==> config.mk <==
export PLATFORM = ihp-sg13g2
export DESIGN_NAME = onehot_seq_2_4
export DESIGN_NICKNAME = d
export VERILOG_FILES = /design/src/rtl/onehot_seq_pkg.sv /design/src/rtl/onehot_seq_2_4_dec.sv /design/src/rtl/onehot_seq_2_4.sv
export SDC_FILE = /design/constraint.sdc
export NUM_CORES = 1
export LEC_CHECK = 0
export BUFFER_PORTS_ARGS = -buffer_cell sg13g2_buf_2
export CORE_UTILIZATION = 50
export DETAILED_ROUTE_END_ITERATION = 12
export GPL_TIMING_DRIVEN = 0
export PLACE_DENSITY = 0.68
export SLEW_MARGIN = 20
export SYNTH_ARGS = -nofsm -noshare
export SYNTH_HDL_FRONTEND = slang
export SYNTH_SLANG_ARGS = --single-unit
==> constraint.sdc <==
create_clock -name clk -period 1.9 [get_ports clk]
set_input_delay 0.57 -clock clk [delete_from_list [all_inputs] [get_ports clk]]
set_output_delay 0.57 -clock clk [all_outputs]
set_load 0.1 [all_outputs]
==> src/rtl/onehot_seq_pkg.sv <==
// onehot_seq_pkg: shared types and constants for the sequenced 2-to-4 one-hot decoder
package onehot_seq_pkg;
  typedef enum logic [1:0] {IDLE, HOLD, GAP} state_e;
  localparam logic [1:0] CODE_S1 = 2'b00;
  localparam logic [1:0] CODE_S2 = 2'b01;
  localparam logic [1:0] CODE_S3 = 2'b10;
  localparam logic [1:0] CODE_S4 = 2'b11;
  localparam int CNT_W = 8;
  typedef struct packed {
    logic [1:0] decode;
    logic       legal;
  } word_t;
endpackage

==> src/rtl/onehot_seq_2_4_dec.sv <==
// dec_2_4_onehot: combinational {decode, legal} to one-hot {s4, s3, s2, s1}
module dec_2_4_onehot
  import onehot_seq_pkg::*;
(
  input  logic [1:0] decode,
  input  logic       legal,
  output logic [3:0] sel
);
  always_comb
    sel = legal ? {decode == CODE_S4, decode == CODE_S3, decode == CODE_S2, decode == CODE_S1} : 4'b0000;
endmodule

==> src/rtl/onehot_seq_2_4.sv <==
// onehot_seq_2_4: handshaked 2-to-4 decoder holding each select for HOLD_CYCLES,
// then GAP_CYCLES of zeros, with a one-entry pending register for back-to-back words
module onehot_seq_2_4
  import onehot_seq_pkg::*;
#(
  parameter int HOLD_CYCLES = 4,
  parameter int GAP_CYCLES  = 1
) (
  input  logic       clk,
  input  logic       rst_n,
  input  logic       in_valid,
  output logic       in_ready,
  input  logic [1:0] decode,
  input  logic       legal,
  output logic       s1,
  output logic       s2,
  output logic       s3,
  output logic       s4,
  output logic       busy,
  output logic       done
);
  localparam logic [CNT_W-1:0] HOLD_LD = CNT_W'(HOLD_CYCLES - 1);
  localparam logic [CNT_W-1:0] GAP_LD = CNT_W'(GAP_CYCLES > 0 ? GAP_CYCLES - 1 : 0);
  state_e           state_q, state_d;
  logic [CNT_W-1:0] cnt_q, cnt_d;
  word_t            act_q, act_d, pend_q, pend_d;
  logic             pend_valid_q, pend_valid_d;
  logic [3:0]       sel_q, sel_d, dec_sel;
  logic             busy_q, busy_d, done_q, done_d;
  logic             xfer, nxt;
  word_t            in_word;
  assign in_word = '{decode: decode, legal: legal};
  assign xfer = in_valid && !pend_valid_q;
  dec_2_4_onehot u_dec (
    .decode (act_d.decode),
    .legal  (act_d.legal),
    .sel    (dec_sel)
  );
  always_comb begin
    state_d = state_q;
    cnt_d = cnt_q;
    act_d = act_q;
    pend_d = pend_q;
    pend_valid_d = pend_valid_q;
    nxt = 1'b0;
    case (state_q)
      IDLE: begin
        if (xfer) begin
          act_d = in_word;
          cnt_d = HOLD_LD;
          state_d = HOLD;
        end
      end
      HOLD, GAP: begin
        if (xfer) begin
          pend_d = in_word;
          pend_valid_d = 1'b1;
        end
        if (cnt_q != '0) cnt_d = cnt_q - 1'b1;
        else if (state_q == HOLD && GAP_CYCLES > 0) begin
          state_d = GAP;
          cnt_d = GAP_LD;
        end else nxt = 1'b1;
      end
      default: state_d = IDLE;
    endcase
    // A word arriving in the slot-ending cycle starts straight away so no idle cycle is inserted
    if (nxt) begin
      state_d = (pend_valid_q || xfer) ? HOLD : IDLE;
      cnt_d = (pend_valid_q || xfer) ? HOLD_LD : '0;
      act_d = pend_valid_q ? pend_q : xfer ? in_word : act_q;
      pend_valid_d = 1'b0;
    end
    sel_d = (state_d == HOLD) ? dec_sel : 4'b0000;
    busy_d = state_d != IDLE;
    done_d = state_d == HOLD && cnt_d == '0;
  end
  always_ff @(posedge clk) begin
    if (!rst_n) begin
      state_q <= IDLE;
      cnt_q <= '0;
      act_q <= '0;
      pend_q <= '0;
      pend_valid_q <= 1'b0;
      sel_q <= 4'b0000;
      busy_q <= 1'b0;
      done_q <= 1'b0;
    end else begin
      state_q <= state_d;
      cnt_q <= cnt_d;
      act_q <= act_d;
      pend_q <= pend_d;
      pend_valid_q <= pend_valid_d;
      sel_q <= sel_d;
      busy_q <= busy_d;
      done_q <= done_d;
    end
  end
  assign {s4, s3, s2, s1} = sel_q;
  assign busy = busy_q;
  assign done = done_q;
  assign in_ready = ~pend_valid_q;
endmodule
; After elaboration in Yosys (flattened, before gate mapping)
; Cells that the tools add are included.
[word_totals]
wordCells = 51
romBits = 0
n_memories = 0
latchBits = 0
inputBits = 6
regBits = 23
ram_bits = 0
out_inout_bits = 7
[classes]
magnitude_cmp = 0
muxes = 19
multipliers = 0
addsub = 1
n_div = 0
n_reduce_logical = 13
eq_ne = 6
bitwise = 2
shift = 0
[ops]
columns = operator, n
row1 = $mux 8, 4
row2 = $pmux 8 s2, 1
row3 = $mux 3, 4
row4 = $mux 2, 5
row5 = $logic_not 8->1, 1
row6 = $reduce_bool 8->1, 1
row7 = $sub 8x1->8 const B, 1
row8 = $eq 2x1->1 const B, 3
row9 = $eq 2x2->1 const B, 3
row10 = $logic_not 2->1, 2
row11 = $mux 1, 4
row12 = $pmux 2 s2, 1
row13 = $reduce_or 2->1, 2
row14 = $reduce_and 3->1, 1
row15 = $logic_and 1x1->1, 2
row16 = $not 1->1, 2
row17 = $reduce_and 2->1, 1
row18 = $reduce_bool 2->1, 1
row19 = $logic_not 1->1, 1
row20 = $logic_or 1x1->1, 1

; Depth between registers and ports, before layout
; Gate-level depths: netlist of run 1.
[logic_depth]
ltp_word = 7
depth_mapped = 7
ltp_nobuf = 5

; Modules after synthesis
; Synthesis of run 1 repeated with hierarchy kept, for this count alone.
[hier_totals]
cells_unflattened = 157
hier_area_um2 = 2547.3
[by_module_without_submodules]
columns = module, area_each_um2, cells_each, n_inst, seq_area_each_um2
row1 = onehot_seq_2_4, 2485.6, 151, 1, 1126.7
row2 = dec_2_4_onehot, 61.7, 6, 1, 0.0

; Least setup slack after synthesis of run 1
; Ideal clock, no wire load.
[synth_timing]
path_kind = in2reg
from = in in_valid
to = reg sel_q[0]
path_stages = 6
t_arrival_ns = 1.363
setup_slack_ns = 0.406
n_path_buf = 2
setup_time_ns = 0.132
t_required_ns = 1.768
path_cell_list = buf_2 nand2b_1 buf_8 a221oi_1 nand4_1 nor3_1
[synth_via]
elab_chain_len = 6
word_cells_on_any_way = 13
classes_between = eq/ne (1) / mux (8) / reduce/logical (4)
[synth_rtl]
columns = element, line
row1 = from (decl), onehot_seq_2_4.sv:11  ; input logic in_valid,
row2 = $logic_and 1x1->1 *, onehot_seq_2_4.sv:33  ; assign xfer = in_valid && !pend_valid_q;
row3 = $mux 2 or $logic_or 1x1->1 (tied branches), "onehot_seq_2_4.sv:48, onehot_seq_2_4.sv:69"
row4 = $pmux 2 s2 or $mux 1 (tied branches), "onehot_seq_2_4.sv:46, onehot_seq_2_4.sv:69"
row5 = $mux 2, onehot_seq_2_4.sv:68  ; if (nxt) begin
row6 = $eq 2x1->1, onehot_seq_2_4.sv:74  ; sel_d = (state_d == HOLD) ? dec_sel : 4'b0000;
row7 = $reduce_and 3->1 (no line), -
row8 = to (signal assigned), onehot_seq_2_4.sv:94  ; sel_q <= sel_d;
row9 = to (decl), onehot_seq_2_4.sv:28  ; logic [3:0] sel_q, sel_d, dec_sel;
; Every way passes the cells marked *; elsewhere a longest branch is shown, timed or not.
; A chain may end at the register's enable or synchronous reset.

; Worst setup path after layout of run 1
[layout_timing]
from = reg pend_valid_q
to = out in_ready
[layout_via]
elab_chain_len = 1
[layout_rtl]
columns = element, line
row1 = from (decl), onehot_seq_2_4.sv:27  ; logic pend_valid_q, pend_valid_d;
row2 = from (signal assigned), onehot_seq_2_4.sv:93  ; pend_valid_q <= pend_valid_d;
row3 = $not 1->1, onehot_seq_2_4.sv:102  ; assign in_ready = ~pend_valid_q;
row4 = to (decl), onehot_seq_2_4.sv:12  ; output logic in_ready,
; Every way passes these cells.

==> summary.md, run 1 <==
| Metric | Value |
|---|---|
| Sequential share of the synthesized area | 42.7% |
| Yosys top cell by area | dfrbpq_1 |
| Post-synth cell types | 33 |
| Height of the die | 108 um |
| Yosys reg bits | 23 |
| Crit path from | pend_valid_q |
| DR pass1 iterations | 5 |
| H-tree Lvls | 2 |
| CP cell instances | buf_8 > buf_1 > inv_1 > buf_2 |
| # hold bufs at CTS | 0 |
| Hold depth | 2 |
| Pwr/cell area | 631 mW/mm^2 |
| Most frequent cell after synthesis | dfrbpq_1 |
| Antenna violations before repair | 0 |
| Share of layout cells above drive strength 1 | 14.1% |
| Synth Cell Area | 0.00264 mm^2 |
| Reg2reg start | cnt_q[2] |
| Critical Path Stages | 4 |
| Synthesized area per cell | 15.1 um^2 |
| Critical path buffers and inverters | 4 |
| Dominant synthesized flop cell | dfrbpq_1 |
| GRT Overall Usage | 6.79% |
| Leakage | 129 nW |
| Wirelength, routed | 4980 um |
| Global route total overflow | 0 |
| Worst Tran Pin Value | 0.310 ns |
| Setup CP Type | register to primary output |
| Number of routed nets with antenna violations | 0 |
| Initial Utilization | 53.8% |
| Synth Warn # | 1 |
| Non-Filler Instances | 220 |
| Simple-gate portion of the synthesized area | 29.7% |
| Post-CTS Repair Setup Buffers | 0 |
| Clock Path Buffers | 2 |
| Worst hold path startpoint | pend_q[0] |
| CP peak stage delay | 0.26 ns |
| Worst skew pair latency | 0.19 ns |
| Core area | 0.00490 mm^2 |
| Worst-path clk slew | 0.05 ns |
| TritonCTS Sinks | 23 |
| Minimum clock period | 1.58 ns |
| N_taps | 0 |
| Via count | 1417 |
| Multi-input logic area | 0.00131 mm^2 |
| RSZ-0062 raised after global routing | no |
| Largest net degree at the start of global routing | 9 |
| Setup violations, final | 0 |
| GP Congestion | 0.489 |
| Die area | 0.0116 mm^2 |
| Vias in the first global route | 1412 |
| Largest family of logic cells by synthesized area | simple AND/OR/NAND/NOR gates |
| # diodes | 0 |
| Nets | 227 |
| Complex-gate fraction of the synthesized area | 16.0% |
| Placed cells | 214 |
| R2R setup slack | 0.41 ns |
| Dpl hpwl | 3790 um |
| Final Hold Vio Count | 0 |
| Root Buffer | buf_4 |
| Port Buf Inserts | 11 |
| Post-layout util | 61.6% |
| Critical-path maximum fanout | 8 |
| Worst R2R Path Depth | 5 |
| # DRC | 0 |
| CP max-delay cell | buf_2 |
| Critical Path Start Type | register |
| Slew margin rel. | 87.6% |
| Vias/cell | 6.44 |
| R2r endpoint | sel_q[3] |
| Avg WL per Cell | 22.6 um |
| Max Cap Viol | 0 |
| Layout overhead on the synthesized area | 14.5% |
| Final Skew | 0.00444 ns |
| Setup TNS | 0 ns |
| # IOs | 13 |
| Max IR drop VDD | 4160 uV |
| Worst Hold Path EP | pend_q[0] |
| Final period utilization | 82.9% |
| Filler cells | 275 |
| CP required | 1.33 ns |
| Critical Path End Type | primary output |
| First-pass GRT wire length | 8470 um |
| Die W | 108 um |
| Highest clock rate | 635 MHz |
| # rows | 18 |
| Pins over their fanout limit | 0 |
| Critical path's top delay family | buffers and inverters |
| Synth top cells by count | dfrbpq_1, nand2_1, a21oi_1, o21ai_1 |
| DP Area | 0.00294 mm^2 |
| Area share of the largest cell type after synthesis | 42.7% |
| Worst hold path class | register to register |
| Synth top area cells | dfrbpq_1, a21oi_1, o21ai_1 |
| Slew Limit Fails | 0 |
| Final instance area | 0.00302 mm^2 |
| XOR/XNOR Fraction of Synth Area | 1.10% |
| Syn Inst Count | 175 |
| FF+latch area | 0.00113 mm^2 |
| Outcome | finished, final reports clean |
| Iteration-0 DRC Markers | 124 |
| CTS tree | done |
| CTS buffer count | 5 |
| Cts repair resizes | 0 |
| CP arrival | 1.01 ns |
| Mux contribution to synthesized area | 2.82% |
## cell families (layout without fill, tap and decap cells)
| group | count (synthesis) | in the layout |
|---|---|---|
| flip-flops | 23 | 23 |
| XOR/XNOR | 2 | 2 |
| multiplexers | 4 | 4 |
| AO/OA/AOI/OAI | 43 | 43 |
| AND/OR/NAND/NOR | 84 | 84 |
| buffers and inverters | 18 | 41 |
| other | 1 | 23 |
## worst max-delay path by stage
stage | slack, ns | to
finish | 0.32 | in_ready
global route | 0.26 | in_ready
CTS | 0.31 | in_ready
detailed placement | 0.20 | sel_q[3]
global placement | 0.16 | sel_q[0]
floorplan | 0.41 | sel_q[0]
## area by class of cell
| class | count | area share, % |
|---|---|---|
| clock inverter | 1 | 0.180 |
| timing repair buffer | 17 | 4.75 |
| clock buffer | 5 | 2.41 |
| sequential | 23 | 37.3 |
| inverter | 10 | 1.80 |
| tie | 23 | 5.53 |
| multi-input combinational | 133 | 43.3 |
| buffer | 8 | 4.69 |
## layout by cell type, fill, tap and decap left out
| cell type | synthesis | final |
|---|---|---|
| or4_2 | 1 | 1 |
| nand3_1 | 14 | 14 |
| nand3b_1 | 1 | 1 |
| or4_1 | 1 | 1 |
| or2_2 | 1 | 1 |
| a22oi_1 | 2 | 2 |
| buf_1 | 2 | 8 |
| mux2_1 | 3 | 3 |
| or2_1 | 1 | 1 |
| nor2b_1 | 3 | 3 |
| nor3_2 | 1 | 1 |
| nand2b_1 | 4 | 4 |
| a21oi_1 | 18 | 18 |
| nor3_1 | 5 | 5 |
| nand4_1 | 5 | 5 |
| and3_1 | 1 | 1 |
| o21ai_1 | 18 | 18 |
| and2_1 | 4 | 4 |
| a221oi_1 | 4 | 4 |
| nor2_2 | 1 | 1 |
| buf_2 | 1 | 12 |
| a21oi_2 | 1 | 1 |
| xnor2_1 | 1 | 1 |
| dfrbpq_1 | 23 | 23 |
| buf_8 | 5 | 5 |
| inv_1 | 10 | 11 |
| nand2_1 | 21 | 21 |
| tiehi | 1 | 23 |
| buf_4 | 0 | 5 |
| mux2_2 | 1 | 1 |
| nor4_1 | 3 | 3 |
| nor2_1 | 14 | 14 |
| xor2_1 | 1 | 1 |
| nor4_2 | 3 | 3 |
## worst reg2reg max path: cells and delay by family, from the launching register on
family             cells  stage delay, ns
and+or+nand+nor        3            0.75
DFF                    1            0.23
AOI/OAI and AO/OA      2            0.37
## stage by stage
stage          total power, mW  hold WS [ns]  worst slack (ns)
2_1_floorplan             1.51         0.283             0.406
3_3_place_gp              1.66         0.300             0.155
3_5_place_dp              1.70         0.301             0.195
4_1_cts                   1.91         0.315             0.312
5_1_grt                   2.03         0.347             0.256
6_report                  1.90         0.315             0.325
## state kept, by name, indices dropped and copies added (netlist names)
| register | count |
|---|---|
| cnt_q | 8 |
| sel_q | 4 |
| act_q | 3 |
| pend_q | 3 |
| state_q | 2 |
| busy | 1 |
| done | 1 |
| pend_valid_q | 1 |
## routing by layer
layer	wire [um]	GRT usage, %	vias up
Metal1	-	-	706
Metal2	2370	16.7	635
Metal3	2200	10.7	69
Metal4	350	0.554	7
Metal5	58	0	-
## power breakdown
group / total, mW / internal (mW) / switching, mW
combinational: 0.850 / 0.308 / 0.542
sequential: 0.851 / 0.796 / 0.0549
clock: 0.201 / 0.0985 / 0.103
total: 1.90 / 1.20 / 0.699
Note: power is estimated with default switching activity, not from simulation.
==> inputs of run 2 (changes only) <==
==> constraint.sdc (replaced) <==
create_clock -name clk -period 1.62 [get_ports clk]
set_input_delay 0.486 -clock clk [delete_from_list [all_inputs] [get_ports clk]]
set_output_delay 0.486 -clock clk [all_outputs]
set_load 0.1 [all_outputs]
==> run 2 against run 1 <==
  * Count of clock-buffer cells in the layout unchanged
  * Global-route usage unchanged
  * Power increased by 18%
  * Cell count increased by 0.45%
  * Die area unchanged
==> summary.md, run 2 (synthesis gave the netlist of run 1 again) <==
| Metric | Value |
|---|---|
| # DRC | 0 |
| Placed cells | 214 |
| Via count | 1407 |
| Hold Slack | 0.315 ns |
| Metal4 GRT Util | 0.554% |
| # diodes | 0 |
| Largest net degree at the start of global routing | 9 |
| Slew Limit Fails | 0 |
| Dpl hpwl | 3790 um |
| Outcome | finished, final reports clean |
| H-tree Lvls | 2 |
| Core area | 0.00490 mm^2 |
| Antenna violations before repair | 0 |
| Max FFs per register | 8 |
| Slew margin rel. | 87.7% |
| Commonest cells after routing, fill and taps aside | dfrbpq_1, tiehi, nand2_1, o21ai_1, a21oi_1 |
| Minimum clock period | 1.48 ns |
| # hold bufs at CTS | 0 |
| RSZ-0062 raised after global routing | no |
| Wirelength, routed | 4950 um |
| DR pass1 iterations | 4 |
| Height of the die | 108 um |
| Critical Path Start Type | register |
| Worst R2R Path Depth | 7 |
| GRT busiest layer | Metal2 |
| Multi-input logic area | 0.00131 mm^2 |
| Port Buf Inserts | 11 |
| TritonCTS Sinks | 23 |
| Initial Utilization | 53.8% |
| Setup violations, final | 0 |
| Pins over their fanout limit | 0 |
| Total chip power | 2.24 mW |
| Layout overhead on the synthesized area | 14.7% |
| Nets | 228 |
| Iteration-0 DRC Markers | 129 |
| FF+latch area | 0.00113 mm^2 |
| Die W | 108 um |
| Worst Tran Pin Value | 0.309 ns |
| Avg WL per Cell | 22.4 um |
| Filler cells | 276 |
| Die area | 0.0116 mm^2 |
| Root Buffer | buf_4 |
| Worst-path clk slew | 0.05 ns |
| Biggest register | cnt_q |
| Clock Path Buffers | 2 |
| CP arrival | 1.00 ns |
| Critical Path End Type | primary output |
| GRT Metal2 Usage | 16.7% |
| Worst skew pair latency | 0.19 ns |
| Vias in the first global route | 1412 |
| Metal3 usage in global routing | 10.7% |
| Final instance area | 0.00302 mm^2 |
| CTS tree | done |
| Highest clock rate | 674 MHz |
| Critical-path maximum fanout | 8 |
| CTS buffer count | 5 |
| N_taps | 0 |
| DP Area | 0.00294 mm^2 |
| Worst hold path class | register to register |
| Max Cap Viol | 0 |
| Hold depth | 2 |
| First-pass GRT wire length | 8470 um |
| # IOs | 13 |
| CP required | 1.13 ns |
| Setup WS pre-CTS | -0.000932 ns |
| Number of routed nets with antenna violations | 0 |
| Worst path setup slack after routing | 0.136 ns |
| Setup CP Type | register to primary output |
| Setup TNS | 0 ns |
| Max IR drop VDD | 4880 uV |
| Global route total overflow | 0 |
| Pwr/cell area | 739 mW/mm^2 |
| Vias/cell | 6.37 |
| Final Skew | 0.00463 ns |
| Non-Filler Instances | 221 |
| Post-layout util | 61.7% |
| Final period utilization | 91.6% |
| Share of layout cells above drive strength 1 | 14.0% |
| Leakage | 128 nW |
| GP Congestion | 0.489 |
| Registers with the most flip-flops | cnt_q: 8 flops, sel_q: 4 flops |
| # rows | 18 |
| Final Hold Vio Count | 0 |
| GRT Overall Usage | 6.79% |
[run 2: layout make-up]
| class | count | share of cell area [%] |
|---|---|---|
| plain buffers | 8 | 4.68 |
| flip-flops and latches | 23 | 37.3 |
| inverters | 10 | 1.80 |
| clock inverters | 1 | 0.180 |
| clock buffers | 5 | 2.40 |
| tie cells | 23 | 5.52 |
| multi-input cells | 133 | 43.2 |
| repair buffers | 18 | 4.98 |
[run 2: final timing paths]
path	startpoint	endpoint	slack (ns)
hold / removal	pend_q[0]	pend_q[0]	0.32
setup reg to reg	state_q[0]	done	0.14
setup / recovery	pend_valid_q	in_ready	0.14
hold reg to reg	pend_q[0]	pend_q[0]	0.32
[run 2: metal layers]
metal / vias up / routed length [um]
Metal1: 709 / -
Metal5: - / 48
Metal2: 626 / 2310
Metal4: 3 / 384
Metal3: 69 / 2210
[run 2: timing repair]
| action | CTS | global route |
|---|---|---|
| resized for setup | 0 | 0 |
| setup endpoints to repair | 0 | 2 |
| setup buffers | 0 | 1 |
[run 2: critical path, cell delays in order (launching register included)]
cell and delay, ns:
dfrbpq_1 0.18, buf_8 0.07, buf_1 0.13, inv_1 0.16, buf_2 0.26
[run 2: where the power goes]
group | switching, mW | internal, mW | total, mW
Clock | 0.122 | 0.116 | 0.237
Sequential | 0.0645 | 0.934 | 0.999
Combinational | 0.637 | 0.363 | 1.00
